--- src/rtl/alk_shift_seq.sv ---
// alk_shift_seq: sequencer for multi-step single-bit ALU shifts.
// Every step strobes the ALU result register, selects the shift direction
// and supplies the shift-in bit. It also records the last bit shifted out.
// Optional feature macro: ALK_SHIFT_SEQ_STICKY_EN. When it is defined,
// sticky_h is the OR of all bits shifted out. When it is undefined, there is
// no sticky register and sticky_h is tied low.
//
// state    | meaning
// ---------+-----------------------------------------------------------
// ST_IDLE  | waiting for start_h; last_out/sticky hold previous result
// ST_SHIFT | one shift step per cycle, alu_wen_h asserted
// ST_DONE  | single-cycle done_h pulse, then back to idle
module alk_shift_seq (
    input  logic       clk_h,
    input  logic       reset_l,
    input  logic       start_h,
    input  logic       dir_shl_h,
    input  logic [4:0] count_h,
    input  logic [1:0] fill_h,
    input  logic       link_in_h,
    input  logic       alu_sout_shl_h,
    input  logic       alu_sout_shr_h,
    output logic       alu_shl_en_h,
    output logic       alu_shr_en_h,
    output logic       alu_sin_h,
    output logic       alu_wen_h,
    output logic       busy_h,
    output logic       done_h,
    output logic       last_out_h,
    output logic       sticky_h
);

    typedef enum logic [1:0] {
        ST_IDLE  = 2'd0,
        ST_SHIFT = 2'd1,
        ST_DONE  = 2'd2
    } state_t;

    localparam logic [1:0] FILL_ZERO  = 2'b00;
    localparam logic [1:0] FILL_ONE   = 2'b01;
    localparam logic [1:0] FILL_CHAIN = 2'b10;
    localparam logic [1:0] FILL_LINK  = 2'b11;

    state_t     r_state;
    state_t     w_state_nxt;
    logic [4:0] r_count;
    logic       r_dir;
    logic [1:0] r_fill;
    logic       r_last_out;
    logic       r_first;

    logic       w_accept;
    logic       w_in_shift;
    logic       w_sout;
    logic       w_fill_bit;

    assign w_accept   = (r_state == ST_IDLE) && start_h;
    assign w_in_shift = (r_state == ST_SHIFT);

    // The shifted-out bit comes from whichever ALU end matches the latched direction.
    assign w_sout = r_dir ? alu_sout_shl_h : alu_sout_shr_h;

    // State register.
    always_ff @(posedge clk_h or negedge reset_l) begin
        if (!reset_l) begin
            r_state <= ST_IDLE;
        end else begin
            r_state <= w_state_nxt;
        end
    end

    // Next-state decode. A zero count skips SHIFT and goes straight to the done pulse.
    always_comb begin
        w_state_nxt = r_state;
        case (r_state)
            ST_IDLE: begin
                if (start_h) begin
                    if (count_h != 5'd0) begin
                        w_state_nxt = ST_SHIFT;
                    end else begin
                        w_state_nxt = ST_DONE;
                    end
                end
            end
            ST_SHIFT: begin
                if (r_count == 5'd1) begin
                    w_state_nxt = ST_DONE;
                end
            end
            ST_DONE: begin
                w_state_nxt = ST_IDLE;
            end
            default: begin
                w_state_nxt = ST_IDLE;
            end
        endcase
    end

    // Latch the request at start. In SHIFT, count steps down and capture each shifted-out bit.
    always_ff @(posedge clk_h or negedge reset_l) begin
        if (!reset_l) begin
            r_count    <= 5'd0;
            r_dir      <= 1'b0;
            r_fill     <= 2'b00;
            r_last_out <= 1'b0;
            r_first    <= 1'b0;
        end else if (w_accept) begin
            r_count    <= count_h;
            r_dir      <= dir_shl_h;
            r_fill     <= fill_h;
            r_last_out <= 1'b0;
            r_first    <= 1'b1;
        end else if (w_in_shift) begin
            r_count    <= r_count - 5'd1;
            r_last_out <= w_sout;
            r_first    <= 1'b0;
        end
    end

`ifdef ALK_SHIFT_SEQ_STICKY_EN
    logic r_sticky;

    // Sticky accumulates every shifted-out bit since the last accepted start.
    always_ff @(posedge clk_h or negedge reset_l) begin
        if (!reset_l) begin
            r_sticky <= 1'b0;
        end else if (w_accept) begin
            r_sticky <= 1'b0;
        end else if (w_in_shift) begin
            r_sticky <= r_sticky | w_sout;
        end
    end

    assign sticky_h = r_sticky;
`else
    assign sticky_h = 1'b0;
`endif

    // Shift-in source selection. Chain mode reuses the registered last_out rather than
    // the live ALU sout, so no combinational path runs through the ALU shift pads.
    // The first chain step has no previous bit, so it takes link_in_h instead.
    always_comb begin
        w_fill_bit = 1'b0;
        case (r_fill)
            FILL_ZERO:  w_fill_bit = 1'b0;
            FILL_ONE:   w_fill_bit = 1'b1;
            FILL_CHAIN: w_fill_bit = r_first ? link_in_h : r_last_out;
            FILL_LINK:  w_fill_bit = link_in_h;
            default:    w_fill_bit = 1'b0;
        endcase
    end

    assign alu_wen_h    = w_in_shift;
    assign alu_shl_en_h = w_in_shift && r_dir;
    assign alu_shr_en_h = w_in_shift && !r_dir;
    assign alu_sin_h    = w_in_shift && w_fill_bit;
    assign busy_h       = (r_state != ST_IDLE);
    assign done_h       = (r_state == ST_DONE);
    assign last_out_h   = r_last_out;

endmodule

--- config.mk ---
export PLATFORM = asap7
export DESIGN_NAME = alk_shift_seq
export DESIGN_NICKNAME = d
export VERILOG_FILES = /design/src/rtl/alk_shift_seq.sv
export SDC_FILE = /design/constraint.sdc
export NUM_CORES = 1
export LEC_CHECK = 0
export BUFFER_PORTS_ARGS = -buffer_cell BUFx4_ASAP7_75t_R
export CORE_MARGIN = 1.5
export CORE_UTILIZATION = 37
export CORNER = BC
export DETAILED_ROUTE_END_ITERATION = 8
export PLACE_DENSITY = 0.66
export SLEW_MARGIN = 0
export SYNTH_ARGS = -nofsm -noshare
export SYNTH_HDL_FRONTEND = slang
export SYNTH_SLANG_ARGS = --single-unit
--- constraint.sdc ---
# times in ps, capacitances in fF
create_clock -name clk_h -period 150 [get_ports clk_h]
set_clock_uncertainty 15 [all_clocks]
set_input_delay 37.5 -clock clk_h [delete_from_list [all_inputs] [get_ports clk_h]]
set_output_delay 37.5 -clock clk_h [all_outputs]
set_load 0.5 [all_outputs]
==> results of run 1 <==
==> flip-flops by register name, indices dropped and copies added (netlist names) <==
name and cells:
r_first 1, r_fill 2, r_state 2, r_count 5
r_dir 1, last_out_h 1
==> final cells by class <==
cell class                 count  area, µm²  area share
multi-input combinational     48      5.176      0.3098
sequential                    12      4.549      0.2723
timing repair buffer          41      4.287      0.2565
tap                           38      1.108     0.06632
inverter                      12     0.6269     0.03752
tie                           13     0.5686     0.03403
clock buffer                   4     0.3937     0.02356
==> placed cells by master, fill, tap and decap left out, types with 2 or more instances in the layout <==
cell type    instances
BUFx6f               5
BUFx4               15
AND3x1               6
DFFASRHQNx1         12
OA211x2              3
TIEHIx1             12
BUFx2                4
AND4x1               2
NOR2x1               2
NAND2x2              2
AO21x1               8
OAI21x1              2
BUFx4f               7
OR3x1                3
BUFx3               13
NAND2x1              2
AND2x2               7
INVx1               10
==> per-layer routing <==
layer | global-route usage | vias to the layer above
M7 | 0 | -
M6 | 0 | 0
M5 | 0.02059 | 0
M4 | 0.02324 | 14
M3 | 0.09548 | 55
M2 | 0.09274 | 465
M1 | - | 352
==> through the flow <==
stage               setup slack (ps)  cells  hold slack (ps)    util
floorplan                     -7.130     89            5.597       -
global placement              -19.87    156            31.72  0.5569
detailed placement            -21.54    156            31.88  0.5569
CTS                           -51.24    167            1.068  0.6117
global route                  -54.37    168            1.082  0.6155
finish                        -48.73    168           0.9773  0.6155
==> critical path, stage by stage (launching register included) <==
cell and delay [ps]:
DFFASRHQNx1 50, NAND2x1 11, OA22x2 17, OA21x2 15
NOR2x1 8, BUFx4f 13
==> final timing paths <==
kind | from | endpoint | slack, ps | cells past startpoint
max | r_first$_DFFE_PN0P_ | alu_sin_h | -49 | 5
min | reset_l | r_fill[1]$_DFFE_PN0P_ | 1 | 2
max reg2reg | r_state[0]$_DFFE_PN0P_ | r_count[1]$_DFFE_PN0P_ | -39 | 7
min reg2reg | r_first$_DFFE_PN0P_ | r_first$_DFFE_PN0P_ | 39 | 2
max in group asynchronous | reset_l | r_count[1]$_DFFE_PN0P_ | 106 | 2
min in group clk_h | fill_h[0] | r_fill[0]$_DFFE_PN0P_ | 7 | 2
==> repair_timing <==
item	4_1_cts	5_1_grt
hold buffers	1	0
pin swaps	5	2
endpoints found under the hold margin	12	0
cloned	1	0
endpoints found under the setup margin	15	18
gates resized for setup	16	1
setup buffers	5	1
==> power by group <==
part           total (mW)  switching (mW)  internal, mW
clock network       0.100          0.0436        0.0567
registers           0.257          0.0497         0.208
logic               0.616           0.243         0.372
total               0.973           0.337         0.637
==> cell families (layout without fill, tap and decap cells) <==
logic type,Yosys count,in the layout,synth area share
flops,12,12,0.4286
xor+xnor,1,1,0.01511
compound gates,18,18,0.1854
simple gates,29,29,0.2651
other cells,2,13,0.008242
buf+inv,16,57,0.09753
==> flow_metrics.env, run 1 <==
export IMPL_status="finished with violations"
export IMPL_violations="negative setup slack"
export IMPL_p_leak_nw=9.333
export IMPL_place_area_um2=15.12
export IMPL_finalWorstSetupSlack_ps=-48.73
export IMPL_die_h_um=8.356
export IMPL_drtAntennaViolNets=0
export IMPL_synth_cell_type_count=27
export IMPL_vias=886
export IMPL_ys_warn_count=1
export IMPL_portBuffers=20
export IMPL_finalSetupTns_ps=-542.6
export IMPL_ys_seq_area_frac=0.4286
export IMPL_routedWlPerCell_um=1.482
export IMPL_diodes=0
export IMPL_async_reset_ff_frac=1.000
export IMPL_wl_m3_um=122
export IMPL_core_area_um2=27.15
export IMPL_arrival_ps=146
export IMPL_grt_pass1_wl_um=413
export IMPL_synth_ff_type="DFFASRHQNx1"
export IMPL_remaining_drc_errors=0
export IMPL_synth_cells=78
export IMPL_start_util=0.3910
export IMPL_grt_pass1_vias=899
export IMPL_hold_viol_final=0
export IMPL_via_per_inst=5.274
export IMPL_synth_area_top_cells="DFFASRHQNx1 43%, AO21x1 6.6%, AND2x2 5.8%"
export IMPL_drv_slew=0
export IMPL_period_share=1.325
export IMPL_path_class="reg2out"
export IMPL_tightest_slew_ps=34.96
export IMPL_synth_most_common_cell="DFFASRHQNx1"
export IMPL_dr_pass1_iters=4
export IMPL_wl_m2_um=86
export IMPL_grt_overflow_total=0
export IMPL_grt_max_degree=13
export IMPL_cts_sinks=12
export IMPL_num_io_pins=22
export IMPL_fillers=160
export IMPL_synthTopCellsByCount="12 x DFFASRHQNx1, 10 x INVx1, 8 x AO21x1"
export IMPL_rsz0062_at_grt="yes"
export IMPL_path_clk_slew_ps=18
export IMPL_period_minus_slack_ps=198.7
export IMPL_area_delta_synth_final_pct=57.42
export IMPL_layout_drive_gt1_share=0.5000
export IMPL_mappedNetlistArea_um2=10.61
export IMPL_htree_levels=1
export IMPL_p_per_area_nw_per_um2=58250
export IMPL_setup_viol=19
export IMPL_dieArea_um2=69.82
export IMPL_globalRouteTotalUtil=0.04739
export IMPL_cp_start_kind="register"
export IMPL_max_freq_mhz=5032
export IMPL_dr_wl_m4_um=29
export IMPL_top_layer_used="M5"
export IMPL_nets=145
export IMPL_root_buffer="BUFx2"
export IMPL_cts_max_path_buffers=2
export IMPL_cts_tree="done"
export IMPL_synth_top_area_frac=0.4286
export IMPL_clk_latency_ps=31
export IMPL_dp_hpwl_um=184
export IMPL_die_width_um=8.356
export IMPL_ys_seq_elements=12
export IMPL_cp_max_fo=3
export IMPL_finalPower_mw=0.9733
export IMPL_peakVddDrop_mv=22.91
export IMPL_max_cap_violations=0
export IMPL_place_gp_congestion=0.4732
export IMPL_worstSetupEndpointType="primary output"
export IMPL_wl_um=249
export IMPL_rows=19
export IMPL_cts_buffers=3
export IMPL_drtIter0Drc=21
export IMPL_final_area_um2=16.71
export IMPL_postSynthAreaPerCell_um2=0.1361
export IMPL_hp_class="in2async"
export IMPL_slew_headroom=0.8907
export IMPL_critPathRequiredTime_ps=98
export IMPL_post_synth_top_area_cell="DFFASRHQNx1"
Power figures use the tool's default switching activity.
==> run 2: changes to the inputs <==
--- a/constraint.sdc
+++ b/constraint.sdc
@@ -5,2 +5,2 @@
 set_output_delay 37.5 -clock clk_h [all_outputs]
-set_load 0.5 [all_outputs]
+set_load 1 [all_outputs]
==> run 2 against run 1 <==
Compared with the run above:
- the flow still finishes with violations (negative setup slack)
- sequential power is essentially flat
- power shrank 0.37%
- final cell count stayed put
- maximum frequency is essentially flat
- register-to-register slack about the same
- routed wire length is 0.40% higher
- sequential share of layout area grew 0.24 points
- first-iteration DRC count grew 19%
- non-clock buffer count is the same
- global-route usage is 0.15 points higher
- clock power about the same
- critical path type unchanged
- critical endpoint unchanged
==> flow_metrics.env, run 2 (synthesis gave the netlist of run 1 again) <==
export IMPL_drtIter0Drc=25
export IMPL_routedWlPerCell_um=1.488
export IMPL_cts_tree="done"
export IMPL_rows=19
export IMPL_setup_viol=19
export IMPL_largest_reg_flops=5
export IMPL_arrival_ps=146
export IMPL_drv_slew=0
export IMPL_cts_buffers=3
export IMPL_dieArea_um2=69.82
export IMPL_grt_pass1_vias=913
export IMPL_slowest_stage="DFFASRHQNx1"
export IMPL_die_width_um=8.356
export IMPL_status="finished with violations"
export IMPL_critPathMaxStageDelay_ps=50
export IMPL_period_minus_slack_ps=198.6
export IMPL_cp_max_fo=3
export IMPL_cts_sinks=12
export IMPL_layout_common_cells="16 x BUFx4, 14 x BUFx3, 12 x DFFASRHQNx1, 12 x TIEHIx1, 10 x INVx1"
export IMPL_top_register="r_count"
export IMPL_portBuffers=20
export IMPL_grt_busiest_layer="M2"
export IMPL_grt_max_degree=13
export IMPL_critPathRequiredTime_ps=98
export IMPL_place_ws_ps=-22.14
export IMPL_core_area_um2=27.15
export IMPL_dr_wl_m4_um=33
export IMPL_grt_pass1_wl_um=424
export IMPL_max_freq_mhz=5036
export IMPL_layout_commonest_cell="BUFx4"
export IMPL_wl_m2_um=83
export IMPL_grt_overflow_total=0
export IMPL_dr_pass1_iters=4
export IMPL_place_gp_congestion=0.4732
export IMPL_cp_start_kind="register"
export IMPL_violations="negative setup slack"
export IMPL_multi_input_area_um2=5.118
export IMPL_max_cap_violations=0
export IMPL_vias=911
export IMPL_use_m4=0.02265
export IMPL_worstSetupEndpointType="primary output"
export IMPL_wl_m3_um=123
export IMPL_path_class="reg2out"
export IMPL_start_util=0.3910
export IMPL_remaining_drc_errors=0
export IMPL_rsz0062_at_grt="yes"
export IMPL_area_delta_synth_final_pct=56.05
export IMPL_grt_m3_usage=0.09774
export IMPL_diodes=0
export IMPL_root_buffer="BUFx2"
export IMPL_peakVddDrop_mv=20.63
export IMPL_path_cells="NAND2x1 -> OA22x2 -> OA21x2 -> NOR2x1 -> BUFx4f"
export IMPL_register_area_um2=4.549
export IMPL_layout_drive_gt1_share=0.4923
export IMPL_hold_viol_final=0
export IMPL_cts_max_path_buffers=2
export IMPL_top_regs="r_count: 5 flops, r_fill: 2 flops, r_state: 2 flops"
export IMPL_num_io_pins=22
export IMPL_hp_class="in2async"
export IMPL_fillers=169
export IMPL_dp_hpwl_um=185.9
export IMPL_finalHoldWorstSlack_ps=1.550
export IMPL_via_per_inst=5.423
export IMPL_clk_latency_ps=31
export IMPL_htree_levels=1
export IMPL_wl_um=250
export IMPL_p_per_area_nw_per_um2=58550
export IMPL_finalWorstSetupSlack_ps=-48.58
export IMPL_m2_usage=0.09873
export IMPL_drtAntennaViolNets=0
export IMPL_die_h_um=8.356
export IMPL_globalRouteTotalUtil=0.04885
export IMPL_nets=145
export IMPL_tightest_slew_ps=34.65
export IMPL_p_leak_nw=9.108
export IMPL_slew_headroom=0.8917
export IMPL_path_clk_slew_ps=18
export IMPL_period_share=1.324
run 2: cell types whose count changed in the layout (fill, tap and decap cells not counted):
cell and delta:
BUFx3 +1, BUFx2 +1, BUFx4f -3, NAND2x2 -1, BUFx4 +1, NAND2x1 +1
run 2: final cells by class:
| cell class | count | area share |
|---|---|---|
| inverters | 12 | 0.03785 |
| clock buffers | 4 | 0.02377 |
| multi-input cells | 48 | 0.3090 |
| flip-flops and latches | 12 | 0.2746 |
| well taps | 38 | 0.06690 |
| tie cells | 13 | 0.03433 |
| repair buffers | 41 | 0.2535 |
run 2: worst paths after layout:
check                                       start                     end  slack [ps]  depth (start not counted)
min in group clk_h                      fill_h[0]   r_fill[0]$_DFFE_PN0P_           8                          2
min                                       reset_l  last_out_h$_DFFE_PN0P_           2                          2
min reg2reg                r_count[4]$_DFFE_PN0P_  r_count[4]$_DFFE_PN0P_          41                          2
max in group asynchronous                 reset_l  r_count[1]$_DFFE_PN0P_         106                          2
max                           r_first$_DFFE_PN0P_               alu_sin_h         -49                          5
max reg2reg                r_state[0]$_DFFE_PN0P_  r_count[1]$_DFFE_PN0P_         -38                          7
run 2: where the power goes:
part	internal (mW)	switching, mW
clock network	0.0567	0.0430
logic	0.367	0.244
registers	0.208	0.0506
total	0.632	0.338
run 2: critical path, delay by kind of cell (launching register included):
kind            cells  cell delay [ps]
flops               1               50
compound gates      2               32
simple gates        2               19
buf+inv             1               14
run 2: routing by layer:
layer,share of wire,up-vias
M7,0,-
M1,-,352
M5,0.040,0
M3,0.49,74
M6,0,0
M2,0.33,471
M4,0.13,14
run 2: repair_timing:
item / in CTS / in global routing
endpoints found under the setup margin: 15 / 18
hold buffers: 1 / 0
gates cloned: 2 / 0
pin swaps: 4 / 1
setup buffers: 4 / 1
resized for setup: 12 / 1
hold endpoints to repair: 12 / 0
run 2: per-stage QoR:
step                TNS, ps  std cells  utilization  power, mW  area, µm²
floorplan            -15.38         89            -     0.6074      11.11
finish               -523.7        168       0.6101     0.9697      16.56
global route         -608.2        168       0.6101      1.005      16.56
global placement     -86.22        156       0.5569     0.7867      15.12
CTS                  -516.0        167       0.6063     0.9640      16.46
detailed placement   -93.45        156       0.5569     0.7934      15.12
==> run 3: changes to the inputs <==
- PLACE_DENSITY: 0.66 -> 0.64
- clock period: 150 -> 240 ps (I/O delays scaled with it)
==> run 3 against run 2 <==
Compared with the run above:
- the run now ends clean
- non-clock buffer count shrank 19
- flip-flop and latch count is the same
- routed wire length shrank 17%
- sequential share of layout area grew 4.6 points
- critical path depth is the same
- clock-buffer cell count shrank 1
- first-iteration DRC count grew 12%
- combinational power shrank 57%
- power shrank 51%
- largest cell class unchanged
==> flow_metrics.env, run 3 (synthesis gave the netlist of run 1 again) <==
export IMPL_status="completed"
export IMPL_drtAntennaViolNets=0
export IMPL_path_cells="NAND2x1 -> OA22x2 -> OA21x2 -> NOR2x1 -> BUFx4"
export IMPL_grt_pass1_vias=764
export IMPL_root_buffer="BUFx2"
export IMPL_cts_sinks=12
export IMPL_hold_viol_final=0
export IMPL_vias=789
export IMPL_period_share=0.9463
export IMPL_wl_um=208
export IMPL_rsz0062_at_grt="no"
export IMPL_num_io_pins=22
export IMPL_cp_max_fo=3
export IMPL_tightest_slew_ps=57.36
export IMPL_die_h_um=8.356
export IMPL_slew_headroom=0.8208
export IMPL_layout_common_cells="20 x BUFx4, 12 x DFFASRHQNx1, 12 x TIEHIx1"
export IMPL_area_delta_synth_final_pct=33.66
export IMPL_nets=126
export IMPL_layout_commonest_cell="BUFx4"
export IMPL_max_cap_violations=0
export IMPL_r2r_start="r_state[0]$_DFFE_PN0P_"
export IMPL_drv_slew=0
export IMPL_register_area_um2=4.549
export IMPL_p_leak_nw=6.935
export IMPL_critPathRequiredTime_ps=165
export IMPL_start_util=0.3910
export IMPL_dr_pass1_iters=2
export IMPL_hold_buffers=0
export IMPL_grt_max_degree=13
export IMPL_worstSetupStartpoint="r_fill[0]$_DFFE_PN0P_"
export IMPL_period_minus_slack_ps=227.1
export IMPL_grt_overflow_total=0
export IMPL_cp_start_kind="register"
export IMPL_rows=19
export IMPL_diodes=0
export IMPL_p_per_area_nw_per_um2=33360
export IMPL_portBuffers=20
export IMPL_cts_resized=0
export IMPL_arrival_ps=152
export IMPL_worstSetupEndpointType="primary output"
export IMPL_place_gp_congestion=0.4759
export IMPL_path_clk_slew_ps=16
export IMPL_dieArea_um2=69.82
export IMPL_cts_max_path_buffers=2
export IMPL_cts_buffers=3
export IMPL_slowest_stage="DFFASRHQNx1"
export IMPL_finalPower_mw=0.4733
export IMPL_die_width_um=8.356
export IMPL_fillers=167
export IMPL_core_area_um2=27.15
export IMPL_hp_class="in2async"
export IMPL_via_per_inst=5.331
export IMPL_routedWlPerCell_um=1.405
export IMPL_clk_latency_ps=30
export IMPL_cts_setup_buffers=0
export IMPL_top_regs="r_count: 5 flops, r_fill: 2 flops, r_state: 2 flops"
export IMPL_path_class="reg2out"
export IMPL_multi_input_area_um2=4.943
export IMPL_largest_reg_flops=5
export IMPL_layout_drive_gt1_share=0.3818
export IMPL_drtIter0Drc=28
export IMPL_remaining_drc_errors=0
export IMPL_grt_pass1_wl_um=348
export IMPL_max_freq_mhz=4403
export IMPL_globalRouteTotalUtil=0.03896
export IMPL_finalWorstSetupSlack_ps=12.89
export IMPL_critPathMaxStageDelay_ps=50
export IMPL_top_register="r_count"
export IMPL_peakVddDrop_mv=10.24
export IMPL_setup_viol=0
export IMPL_finalSetupTns_ps=0
export IMPL_place_ws_ps=23.18
export IMPL_dp_hpwl_um=169.3
export IMPL_cts_tree="done"
export IMPL_htree_levels=1
[run 3: area by class of cell]
class                           instances  share of cell area
Timing Repair Buffer                   22              0.1562
Tie cell                               13             0.04008
Clock buffer                            3             0.01542
Sequential cell                        12              0.3207
Tap cell                               38             0.07811
Inverter                               12             0.04111
Multi-Input combinational cell         48              0.3484
[run 3: path summary, 6_finish.rpt]
| kind | end | slack (ps) | cells past startpoint |
|---|---|---|---|
| worst max-delay path | alu_sin_h | 13 | 5 |
| worst min-delay path | r_dir$_DFFE_PN0P_ | 13 | 1 |
| worst max register to register | r_count[1]$_DFFE_PN0P_ | 61 | 4 |
| worst min register to register | r_first$_DFFE_PN0P_ | 26 | 1 |
| max in group asynchronous | r_count[3]$_DFFE_PN0P_ | 183 | 1 |
| min in group clk_h | r_first$_DFFE_PN0P_ | 26 | 1 |
[run 3: per-stage QoR]
| step | cells | hold slack, ps | cell area [µm²] | utilization |
|---|---|---|---|---|
| 2_1_floorplan | 89 | 24.39 | 11.10 | - |
| 3_3_place_gp | 145 | 26.22 | 13.97 | 0.5145 |
| 3_5_place_dp | 145 | 26.66 | 13.97 | 0.5145 |
| 4_1_cts | 148 | 13.73 | 14.19 | 0.5226 |
| 5_1_grt | 148 | 12.98 | 14.19 | 0.5226 |
| 6_report | 148 | 12.90 | 14.19 | 0.5226 |
[run 3: metal layers]
layer,wire [µm],GRT usage,part of all wire
M2,80,0.08413,0.38
M3,95,0.07240,0.46
M4,24,0.01907,0.12
M5,8,0.01635,0.038
M6,0,0,0
M7,0,0,0
[run 3: critical path, delay by kind of cell, from the launching register on]
family	cells	cell delay [ps]
buffers and inverters	1	20
flip-flops	1	50
AND/OR/NAND/NOR	2	20
AO/OA/AOI/OAI	2	33
[run 3: power by group]
group	total [mW]	switching, mW	internal [mW]
logic	0.266	0.117	0.149
registers	0.166	0.0363	0.130
clock network	0.0406	0.0237	0.0169
total	0.473	0.177	0.296
